[src/rtl/mmio_bus_bridge.sv]
// Address decoder between the CPU memory port and either RAM or the peripheral
// window (timer, LED, 7-segment, cycle counter). Read data is returned combinationally.
module mmio_bus_bridge #(
  parameter int          RAM_WORDS   = 256,
  parameter logic [31:0] PERIPH_BASE = 32'h4000_0000
) (
  input  logic        clk,
  input  logic        reset,
  input  logic [31:0] Address,
  input  logic [31:0] Write_data,
  input  logic        MemRead,
  input  logic        MemWrite,
  output logic [31:0] Read_data,
  output logic [31:0] ram_addr,
  output logic [31:0] ram_wdata,
  output logic        ram_we,
  output logic        ram_re,
  input  logic [31:0] ram_rdata,
  output logic [7:0]  leds,
  output logic [11:0] digi,
  output logic        irq,
  output logic [31:0] sys_tick
);

  localparam logic [31:0] RAM_BYTES = 32'(RAM_WORDS * 4);
  localparam logic [5:0] OFF_TH   = 6'd0;
  localparam logic [5:0] OFF_TL   = 6'd1;
  localparam logic [5:0] OFF_TCON = 6'd2;
  localparam logic [5:0] OFF_LED  = 6'd3;
  localparam logic [5:0] OFF_DIGI = 6'd4;
  localparam logic [5:0] OFF_TICK = 6'd5;

  logic        ram_hit, periph_hit, wr_periph;
  logic [5:0]  off;
  logic [31:0] th, tl, tick;
  logic [2:0]  tcon;
  logic [7:0]  led_q;
  logic [11:0] digi_q;
  logic        ovf, set_st;

  // RAM_BYTES is word-aligned, so the full compare equals a compare on Address[31:2]
  assign ram_hit    = Address < RAM_BYTES;
  assign periph_hit = Address[31:8] == PERIPH_BASE[31:8];
  assign off        = Address[7:2];
  assign wr_periph  = MemWrite & periph_hit;

  assign ram_addr  = {2'b00, Address[31:2]};
  assign ram_wdata = Write_data;
  assign ram_we    = MemWrite & ram_hit;
  assign ram_re    = MemRead & ram_hit;

  assign ovf    = tcon[0] & (tl == 32'hFFFF_FFFF);
  assign set_st = ovf & tcon[1];

  assign leds     = led_q;
  assign digi     = digi_q;
  assign irq      = tcon[1] & tcon[2];
  assign sys_tick = tick;

  always_comb begin
    Read_data = 32'h0;
    if (ram_hit) begin
      Read_data = ram_rdata;
    end else if (periph_hit) begin
      case (off)
        OFF_TH:   Read_data = th;
        OFF_TL:   Read_data = tl;
        OFF_TCON: Read_data = {29'h0, tcon};
        OFF_LED:  Read_data = {24'h0, led_q};
        OFF_DIGI: Read_data = {20'h0, digi_q};
        OFF_TICK: Read_data = tick;
        default:  Read_data = 32'h0;
      endcase
    end
  end

  // CPU writes are placed after the timer update so they take priority;
  // a TCON write still ORs in a same-cycle overflow so no interrupt is lost.
  always_ff @(posedge clk) begin
    if (!reset) begin
      th     <= 32'h0;
      tl     <= 32'h0;
      tcon   <= 3'b000;
      led_q  <= 8'h0;
      digi_q <= 12'h0;
      tick   <= 32'h0;
    end else begin
      tick <= tick + 32'd1;
      if (tcon[0]) tl <= ovf ? th : tl + 32'd1;
      if (set_st) tcon[2] <= 1'b1;
      if (wr_periph) begin
        case (off)
          OFF_TH:   th     <= Write_data;
          OFF_TL:   tl     <= Write_data;
          OFF_TCON: tcon   <= {Write_data[2] | set_st, Write_data[1:0]};
          OFF_LED:  led_q  <= Write_data[7:0];
          OFF_DIGI: digi_q <= Write_data[11:0];
          default:  ;
        endcase
      end
    end
  end

endmodule
[config.mk]
export PLATFORM = ihp-sg13g2
export DESIGN_NAME = mmio_bus_bridge
export DESIGN_NICKNAME = d
export VERILOG_FILES = /design/src/rtl/mmio_bus_bridge.sv
export SDC_FILE = /design/constraint.sdc
export NUM_CORES = 1
export LEC_CHECK = 0
export CORE_MARGIN = 30
export CORE_UTILIZATION = 60
export DETAILED_ROUTE_END_ITERATION = 12
export DONT_BUFFER_PORTS = 1
export GPL_TIMING_DRIVEN = 0
export HOLD_SLACK_MARGIN = 0.05
export PLACE_DENSITY = 0.84
export SLEW_MARGIN = 15
export SYNTH_ARGS = -nofsm -noshare
export SYNTH_HDL_FRONTEND = slang
export SYNTH_SLANG_ARGS = --single-unit
export TNS_END_PERCENT = 50
[constraint.sdc]
create_clock -name clk -period 1.94 [get_ports clk]
set_input_delay 0 -clock clk [delete_from_list [all_inputs] [get_ports clk]]
set_output_delay 0 -clock clk [all_outputs]
set_load 0.01 [all_outputs]
# Word level (Yosys, flattened, before mapping)
# Index checks and enable logic that the tools add are counted.
[word_totals]
reg_bits = 119
latchBits = 0
ram_bits = 0
mem_bits_ro = 0
output_inout_bits = 151
wordCells = 39
mem_count = 0
[op_classes]
addsub = 2
mul = 0
div_mod_pow = 0
n_lt_le_gt_ge = 1
n_eq_ne = 7
n_shift = 0
mux = 10
bitwise_logic = 7
n_reduce_logical = 5
[ops]
columns = ["operator", "n"]
rows = [
  ["32-bit 2-to-1 mux", 6],
  ["32-bit case mux with 6 select lines", 1],
  ["32-bit by 1-bit adder with 32-bit output (second input constant)", 2],
  ["32-bit equality test (second input constant)", 1],
  ["32-bit by 11-bit less-than comparator with 1-bit output (second input constant)", 1],
  ["24-bit by 23-bit equality test with 1-bit output (second input constant)", 1],
  ["6-bit by 2-bit equality test with 1-bit output (second input constant)", 2],
  ["6-bit by 3-bit equality test with 1-bit output (second input constant)", 2],
  ["2-bit AND reduction", 4],
  ["1-bit bitwise AND", 6],
  ["6-bit by 1-bit equality test with 1-bit output (second input constant)", 1],
  ["6-bit zero test", 1],
  ["3-bit 2-to-1 mux", 2],
  ["1-bit 2-to-1 mux", 1],
  ["1-bit OR", 1],
]

# Depth between registers and ports, before layout
# Gate-level depths: netlist of the first run.
[depth]
depth_word = 6
mapped_depth = 10
mapped_depth_nobuf = 6

# Least setup slack after synthesis of the first run
# No wires, ideal clock.
[synth_timing]
path_kind = "register to register"
start = "register tick[0] (netlist: sys_tick[0])"
end = "register tick[26] (netlist: sys_tick[26])"
setup_time_ns = 0.122
t_arrival_ns = 1.314
slack_ns = 0.504
stages_incl_launch_ff = 10
n_path_buf = 3
synth_period_minus_slack_ns = 1.436
cell_sequence = "dfrbpq_1 > buf_8 > nand4_1 > or4_1 > buf_4 > nor4_2 > buf_8 > nand4_1 > xor2_1 > nor2_1"
[synth_between]
elab_chain_cells = 1
[synth_rtl]
columns = ["element", "line", "text"]
rows = [
  ["start: declaration", "35", "logic [31:0] th, tl, tick;"],
  ["start signal: assignment", "88", "tick <= tick + 32'd1;"],
  ["32-bit by 1-bit adder with 32-bit output", "88", ""],
]
# No other way between the ends.
# A chain may end at the register's enable or synchronous reset.

# Final worst setup path of the first run
[layout_timing]
start = "input port Address[3]"
end = "register tl[3]"
[layout_between]
elab_chain_cells = 3
[layout_rtl]
columns = ["element", "line", "text"]
rows = [
  ["start: declaration", "9", "input logic [31:0] Address,"],
  ["6-bit by 1-bit equality test with 1-bit output", "92", "case (off)"],
  ["32-bit 2-to-1 mux", "92", ""],
  ["32-bit 2-to-1 mux", "91", "if (wr_periph) begin"],
  ["end signal: assignment", "89", "if (tcon[0]) tl <= ovf ? th : tl + 32'd1;"],
  ["end signal: assignment", "94", "OFF_TL: tl <= Write_data;"],
  ["end: declaration", "35", ""],
]
# No other way between the ends.

==> impl_metrics.yaml, run 1 <==
status:
  status: "complete, but fails checks"
  violations: "fanout limit"
cells_and_area:
  drive_gt1_share_pct: 7.99
  area_growth_pct: 26.0
  diodes: 0
  design_area_sq_um: 17500
  fillers: 915
  multi_input_area_sq_um: 6700
  num-nets-final: 1244
  utilization_pct: 76.3
  seqCellArea_sq_um: 5830
  final_cell_count_no_fill: 1151
floorplan:
  die_area_sq_um: 45000
  tap_cells: 0
  initial_core_util_pct: 60.5
  pin_count: 251
  chipHeight_microns: 212
  placeableCoreArea_sq_um: 22900
  dieWidth_microns: 212
  fp-row-count: 40
placement:
  hpwl_microns: 32400
  io_buffers: 0
  dpl_cell_area_sq_um: 15100
  dp.cells: 1042
  dpl_worst_slack_ns: -0.0743
  place_congestion: 0.666
timing:
  max_freq_mhz: 546
  skew_ns: 0.0139
  tightest_slew_ns: 0.313
  setup_viol: 0
  worst_slack_ns: 0.107
  rsz0062_at_grt: "false"
  hold_viol: 0
  slew_headroom_pct: 87.5
  slew_violations: 0
  drv_fanout: 1
  fin_crit_sh_pct: 94.5
  fin_crit_ns: 1.83
  fin_tns_setup_ns: 0
min_path:
  holdCritPathClass: "in2out"
  min-delay-start: "Write_data[3]"
logic_synthesis:
  synth_top_cell_area_share_pct: 42.0
  muxShareOfSynthArea_pct: 12.4
  ys.flop_type: "dfrbpq_1"
  ys_warn_count: 1
  synthXorXnorAreaFrac_pct: 3.87
  syn_area_sq_um: 13900
  synthCells: 874
  synth_top_area_cell: "dfrbpq_1"
  seq_area_frac_synth_pct: 42.0
  synth_compound_area_share_pct: 11.8
  synth.ff_latch_count: 119
  synth.area.top_cells: "dfrbpq_1, mux2_1, buf_1, and2_1, a22oi_1"
  synthSimpleGateAreaFrac_pct: 20.1
  syn_avg_cell_area_sq_um: 15.9
  synth_comb_area_leader: "simple AND/OR/NAND/NOR gates"
  ys_types: 36
cts:
  cts_tree: "built"
  cts.path.max_buffers: 3
  cts_inserted_buffers: 49
  cts.sinks: 119
  cts_root_buf: "buf_8"
  cts.clk_slew.worst_paths_ns: 0.02
  insertion_delay_ns: 0.37
  ctsHtreeMaxLevel: 5
critical_path:
  cpPeakStageDelay_ns: 0.40
  cp.required_ns: 2.17
  start_kind: "input pin"
  critPathLaunch: "Address[3]"
  cp-end-kind: "register"
  cp_cell_sequence: "dlygate4sd3_1 > nor4_2 > buf_2 > nand3_1 > nand2b_1 > buf_2 > buf_1 > buf_4 > buf_1 > o21ai_1 > dlygate4sd3_1 > a21oi_1"
  reg2reg_from: "tl[15]"
  r2r_setup_slack_ns: 0.12
  critical_path.top_delay_family: "buffers and inverters"
  arrival_ns: 2.06
  critPathBufInv: 7
  slowest_stage: "dlygate4sd3_1"
  crit_fanout: 8
  path_class: "in2reg"
power_and_ir_drop:
  cellPowerDensity_nw_per_um2: 404
  peakVddDrop_uv: 19700
  p_leak_nw: 479
drt:
  postRouteAntennaNets: 0
  drt_iter0_markers: 534
  routed-wl-metal3_microns: 18300
  wl_metal2_microns: 20100
  wl_per_cell_microns: 35.9
  firstDrtPassIters: 5
  route.detailed.drc: 0
  viasPerCell: 6.50
  vias: 7482
  metal4_length_microns: 2920
  wl_microns: 41300
global_routing:
  grt_start_max_net_pins: 17
  grt_usage_pct: 11.7
  grt_pass1_wl_microns: 58100
  grt_pass1_vias: 7044
  antenna_found_initial: 0
  grt_overflow_total: 0
flow_run:
  drv_cap: 0
==> metal layers <==
| metal | vias to the layer above | part of all wire [%] | track usage (%) |
|---|---|---|---|
| Metal1 | 3520 | - | - |
| Metal2 | 3523 | 49 | 29.1 |
| Metal3 | 437 | 44 | 18.4 |
| Metal4 | 2 | 7.1 | 0.536 |
| Metal5 | - | 0.080 | 0 |
==> cell type report <==
class                      instances  share of cell area [%]
timing repair buffer             100                    6.73
clock buffer                      49                    8.60
sequential                       119                    33.3
clock inverter                     9                   0.280
multi-input combinational        601                    38.3
tie                              121                    5.02
inverter                          20                   0.622
buffer                           132                    7.17
==> stage by stage <==
stage | power [mW] | hold slack (ns)
after floorplan | 3.51 | 0.0669
after global placement | 3.56 | 0.0821
after detailed placement | 3.57 | 0.0811
after CTS | 7.05 | 0.0811
after global routing | 7.21 | 0.0821
final | 7.07 | 0.0741
==> cells in the final DEF, fill, tap and decap left out <==
cell / instances
mux4_1: 5
xnor2_1: 17
nor4_2: 8
tielo: 2
nor2_2: 2
and2_1: 65
nand3_1: 29
or2_1: 4
a21oi_1: 45
dfrbpq_1: 119
or3_1: 1
inv_1: 29
and3_1: 5
a21o_1: 2
nand2_1: 72
nor2_1: 52
nor3_1: 8
nor3_2: 2
buf_8: 37
mux2_1: 84
a22oi_1: 53
nor4_1: 6
nor2b_1: 1
dlygate4sd3_1: 48
a221oi_1: 4
tiehi: 119
a21oi_2: 1
buf_4: 10
nand2b_1: 23
xor2_1: 20
buf_2: 12
or4_1: 2
o21ai_1: 61
nand4_1: 25
buf_1: 154
buf_16: 20
and4_1: 4
==> final timing paths <==
kind         cells past startpoint      endpoint
max                             12         tl[3]
max reg2reg                     10        tl[26]
min reg2reg                      2        tl[11]
min                              1  ram_wdata[3]
==> synth_stat cells, types with 6 or more instances <==
cell,count
xor2_1,20
nor3_1,8
buf_4,9
a22oi_1,53
nand4_1,25
nor4_1,8
nor4_2,6
dfrbpq_1,119
mux2_1,84
nor2_1,52
a21oi_1,45
nand2_1,72
and2_1,65
xnor2_1,17
buf_1,108
o21ai_1,61
nand3_1,29
inv_1,20
buf_2,7
nand2b_1,23
==> flip-flops by register name, indices dropped and copies added (netlist names) <==
register  count
tl           32
digi         12
tcon          3
th           32
sys_tick     32
leds          8
==> power by group <==
group          internal (mW)  switching, mW  total, mW
sequential              3.33        0.00703       3.34
combinational          0.117          0.170      0.287
clock                   2.45          0.990       3.44
total                   5.90           1.17       7.07
==> cell families (layout without fill, tap and decap cells) <==
| logic type | after synthesis | after routing |
|---|---|---|
| compound gates | 166 | 166 |
| flops | 119 | 119 |
| buf+inv | 152 | 310 |
| other cells | 2 | 121 |
| xor+xnor | 37 | 37 |
| mux | 89 | 89 |
| simple gates | 309 | 309 |
==> what timing repair did <==
item / in CTS / in global routing
resized for setup: 2 / 6
setup endpoints to repair: 8 / 23
hold endpoints to repair: 89 / 0
setup buffers: 0 / 3
hold buffers: 48 / 0
pin swaps: 0 / 2
Power figures use the tool's default switching activity.
==> inputs of run 2 (changes only) <==
- CELL_PAD_IN_SITES_DETAIL_PLACEMENT: default -> 1
- CELL_PAD_IN_SITES_GLOBAL_PLACEMENT: default -> 1
- CORE_UTILIZATION: 60 -> 49
- PLACE_DENSITY: 0.84 -> 0.88
- RECOVER_POWER: default -> 100
- clock period: 1.94 -> 2.05 ns (I/O delays scaled with it)
==> impl_metrics.yaml, run 2 (same netlist as run 1, synthesis figures left out) <==
critical_path:
  cp.required_ns: 2.30
  critPathBufInv: 4
  path_class: "reg2reg"
  start_kind: "register"
  crit_fanout: 8
  cpPeakStageDelay_ns: 0.39
  slowest_stage: "dlygate4sd3_1"
  cp-end-kind: "register"
  critical_path.top_delay_family: "buffers and inverters"
  arrival_ns: 2.25
  cp_cell_sequence: "nand4_1 > buf_1 > nor4_1 > buf_2 > buf_2 > nand4_1 > a22oi_1 > a21oi_1 > dlygate4sd3_1"
power_and_ir_drop:
  intPower_mw: 5.58
  peakVddDrop_uv: 13300
  p_leak_nw: 653
  switchingPower_mw: 1.14
  seqPwrFrac_pct: 47.0
  pwr-share-clk_pct: 49.0
  p_sw_share_pct: 17.0
  total_power_mw: 6.73
  pwr-share-comb_pct: 4.1
  cellPowerDensity_nw_per_um2: 390
cts:
  cts.clk_slew.worst_paths_ns: 0.02
  cts.path.max_buffers: 3
  insertion_delay_ns: 0.37
  cts_tree: "built"
  cts_inserted_buffers: 49
  cts_root_buf: "buf_8"
  ctsHtreeMaxLevel: 5
  cts.sinks: 119
min_path:
  holdCritPathClass: "in2out"
global_routing:
  grt_pass1_wl_microns: 63800
  grt_start_max_net_pins: 17
  grt_overflow_total: 0
  antenna_found_initial: 0
  grt_pass1_vias: 7524
  grt_usage_pct: 11.2
timing:
  tightest_slew_ns: 0.396
  fin_crit_ns: 2.00
  skew_ns: 0.00544
  fin_tns_setup_ns: 0
  slew_violations: 0
  setup_viol: 0
  max_freq_mhz: 501
  fin_crit_sh_pct: 97.3
  hold_viol: 0
  rsz0062_at_grt: "false"
  drv_fanout: 1
  worst_slack_ns: 0.0546
  slew_headroom_pct: 84.2
cells_and_area:
  diodes: 0
  final_cell_mix: "buf_1, dfrbpq_1, tiehi"
  drive_gt1_share_pct: 6.53
  num-nets-final: 1242
  area_growth_pct: 24.3
  fillers: 1844
  final_cell_count_no_fill: 1149
  layout_commonest_cell: "buf_1"
drt:
  route.detailed.drc: 0
  postRouteAntennaNets: 0
  firstDrtPassIters: 5
  wl_microns: 45000
  vias: 7322
  drt_iter0_markers: 490
  wl_per_cell_microns: 39.2
  viasPerCell: 6.37
flow_run:
  drv_cap: 0
placement:
  dp.cells: 1042
  place_congestion: 0.647
  hpwl_microns: 34100
  dpl_worst_slack_ns: -0.00646
  io_buffers: 0
floorplan:
  fp-row-count: 44
  pin_count: 251
  initial_core_util_pct: 49.7
  placeableCoreArea_sq_um: 27900
  chipHeight_microns: 228
  dieWidth_microns: 228
  tap_cells: 0
  die_area_sq_um: 52100
status:
  status: "complete, but fails checks"
  violations: "fanout limit"
-- run 2: cell count changes in the layout (fill, tap and decap cells not counted), sizes merged --
cell and delta:
buf -2
-- run 2: layout make-up --
type	instances	area, sq um	share of cell area, %
buffer	132	1080	6.24
clock buffer	49	1500	8.71
clock inverter	9	49.0	0.284
inverter	20	109	0.631
multi-input combinational	601	6670	38.6
sequential	119	5830	33.8
tie	121	878	5.09
timing repair buffer	98	1140	6.62
-- run 2: timing repair --
item / CTS / global route
gates cloned: 0 / 0
hold buffers: 47 / 0
setup buffers: 0 / 2
gates resized for setup: 1 / 4
endpoints found under the setup margin: 3 / 21
pin swaps: 0 / 5
endpoints found under the hold margin: 87 / 0
-- run 2: routing by layer --
metal	share of wire [%]	GRT usage, %	routed length, microns	up-vias
Metal1	-	-	-	3512
Metal2	51	28.1	22900	3517
Metal3	44	17.5	19900	291
Metal4	4.9	0.566	2190	2
Metal5	0.018	0	8	-
-- run 2: power by group through the flow --
stage / Clock, mW / Sequential (mW) / Combinational (mW)
2_1_floorplan: 0 / 3.18 / 0.142
3_3_place_gp: 0 / 3.18 / 0.184
3_5_place_dp: 0 / 3.18 / 0.199
4_1_cts: 3.28 / 3.16 / 0.263
5_1_grt: 3.41 / 3.16 / 0.295
6_report: 3.29 / 3.16 / 0.273
-- run 2: final timing paths --
kind | from | end | slack, ns | cells past startpoint
hold reg to reg | tcon[1] | tcon[2] | 0.34 | 2
setup / recovery | tl[3] | tl[20] | 0.05 | 9
hold / removal | Write_data[7] | ram_wdata[7] | 0.07 | 1
setup reg to reg | tl[3] | tl[20] | 0.05 | 9
-- run 2: stage by stage --
step	hold slack [ns]	util, %	cell area [sq um]
after global placement	0.0820	52.8	14700
after global routing	0.0817	61.8	17300
after detailed placement	0.0813	54.0	15100
after floorplan	0.0669	-	14700
final	0.0744	61.8	17300
after CTS	0.0709	62.4	17400
==> inputs of run 3 (changes only) <==
--- a/config.mk
+++ b/config.mk
@@ -7,2 +7,3 @@
 export LEC_CHECK = 0
+export CAP_MARGIN = 0
 export CELL_PAD_IN_SITES_DETAIL_PLACEMENT = 1
==> constraint.sdc (replaced) <==
create_clock -name clk -period 2.05 [get_ports clk]
set_input_delay 0.41 -clock clk [delete_from_list [all_inputs] [get_ports clk]]
set_output_delay 0.41 -clock clk [all_outputs]
set_load 0.01 [all_outputs]
==> impl_metrics.yaml, run 3 (same netlist as run 1, synthesis figures left out) <==
cts:
  cts_tree: "built"
  cts.path.max_buffers: 3
  ctsHtreeMaxLevel: 5
  ctsHoldBuffers: 0
  cts_inserted_buffers: 49
  cts.clk_slew.worst_paths_ns: 0.03
  insertion_delay_ns: 0.37
  cts_root_buf: "buf_8"
  cts.sinks: 119
floorplan:
  die_area_sq_um: 52100
  dieWidth_microns: 228
  placeableCoreArea_sq_um: 27900
  pin_count: 251
  fp-row-count: 44
  initial_core_util_pct: 49.7
  tap_cells: 0
  chipHeight_microns: 228
status:
  status: "complete, but fails checks"
  violations: "fanout limit"
timing:
  drv_fanout: 1
  worst_slack_ns: 0.0485
  fin_crit_sh_pct: 97.6
  setup_viol: 0
  hold_viol: 0
  skew_ns: 0.00478
  slew_headroom_pct: 85.5
  tightest_slew_ns: 0.364
  slew_violations: 0
  fin_crit_ns: 2.00
  max_freq_mhz: 500
placement:
  hpwl_microns: 34100
  io_buffers: 0
  dpl_worst_slack_ns: -0.360
  dp.cells: 1042
  place_congestion: 0.647
min_path:
  holdPathStages: 2
  min-delay-start: "Write_data[0]"
  holdCritPathClass: "in2reg"
  hold_end: "tl[0]"
cells_and_area:
  final_cell_mix: "buf_1, dfrbpq_1, tiehi"
  seqCellArea_sq_um: 5830
  num-nets-final: 1195
  multi_input_area_sq_um: 6700
  fillers: 1875
  diodes: 0
  drive_gt1_share_pct: 9.07
  final_cell_count_no_fill: 1102
  area_growth_pct: 19.8
  layout_commonest_cell: "buf_1"
critical_path:
  crit_fanout: 8
  r2r_setup_slack_ns: 0.13
  start_kind: "input pin"
  cp-end-kind: "primary output"
  cp.required_ns: 1.64
  reg2reg_to: "tl[27]"
  reg2reg_from: "tcon[0]"
  arrival_ns: 1.59
  reg2reg_depth: 13
  path_class: "in2out"
drt:
  drt_iter0_markers: 310
  viasPerCell: 6.27
  firstDrtPassIters: 4
  postRouteAntennaNets: 0
  wl_per_cell_microns: 38.5
  route.detailed.drc: 0
  vias: 6906
  wl_microns: 42400
global_routing:
  grt_start_max_net_pins: 17
  grt_usage_pct: 10.6
  antenna_found_initial: 0
  grt_pass1_wl_microns: 60000
  grt_overflow_total: 0
  grt_pass1_vias: 7144
power_and_ir_drop:
  p_leak_nw: 688
  total_power_mw: 6.64
  p_sw_share_pct: 16.5
  pwr-share-comb_pct: 3.2
  switchingPower_mw: 1.10
  seqPwrFrac_pct: 47.6
  intPower_mw: 5.55
  peakVddDrop_uv: 8720
  cellPowerDensity_nw_per_um2: 399
  pwr-share-clk_pct: 49.2
flow_run:
  drv_cap: 0
-- run 3: cell count changes in the layout (fill, tap and decap cells not counted), sizes merged --
| cell | before | now |
|---|---|---|
| dlygate4sd3 | 48 | 0 |
| buf | 231 | 232 |
-- run 3: critical path: stages --
cell and delay, ns:
buf_1 0.10, buf_2 0.16, buf_1 0.12, buf_2 0.21
mux4_1 0.29, a22oi_1 0.14, o21ai_1 0.15
-- run 3: cell type report --
| type | instances | share of cell area, % |
|---|---|---|
| clock buffer | 49 | 9.04 |
| buffer | 132 | 6.69 |
| inverter | 20 | 0.655 |
| sequential | 119 | 35.0 |
| clock inverter | 9 | 0.295 |
| multi-input combinational | 601 | 40.3 |
| timing repair buffer | 51 | 2.72 |
| tie | 121 | 5.28 |
-- run 3: stage by stage --
stage	util, %	TNS (ns)	hold slack (ns)	area [sq um]
detailed placement	54.0	-7.02	0.324	15100
global route	59.5	-0.850	0.134	16600
floorplan	-	0	0.300	14700
global placement	52.8	-1.44	0.320	14700
finish	59.5	0	0.152	16600
CTS	59.9	0	0.136	16700
-- run 3: what timing repair did --
| item | in CTS | in global routing |
|---|---|---|
| setup buffers | 1 | 1 |
| endpoints found under the setup margin | 36 | 50 |
| gates resized for setup | 17 | 20 |
| pin swaps | 3 | 4 |
-- run 3: worst max-delay path by stage --
stage	start	endpoint	slack [ns]	cells past startpoint
after floorplan	Address[2]	Read_data[11]	0.27	6
after global placement	Address[2]	Read_data[16]	-0.11	6
after detailed placement	Address[2]	Read_data[11]	-0.36	8
after CTS	Address[11]	Read_data[2]	0.008	8
after global routing	Address[11]	Read_data[3]	-0.06	8
final	Address[4]	Read_data[0]	0.05	7
-- run 3: power groups by stage --
stage | Combinational, mW | Sequential (mW) | Clock [mW]
3_5_place_dp | 0.199 | 3.18 | 0
5_1_grt | 0.231 | 3.16 | 3.40
4_1_cts | 0.206 | 3.16 | 3.28
3_3_place_gp | 0.184 | 3.18 | 0
2_1_floorplan | 0.142 | 3.18 | 0
6_report | 0.212 | 3.16 | 3.27
-- run 3: per-layer routing --
metal / wire [microns] / global-route usage [%]
Metal5: 0 / 0
Metal3: 19200 / 17.0
Metal4: 1430 / 0.338
Metal2: 21800 / 26.1
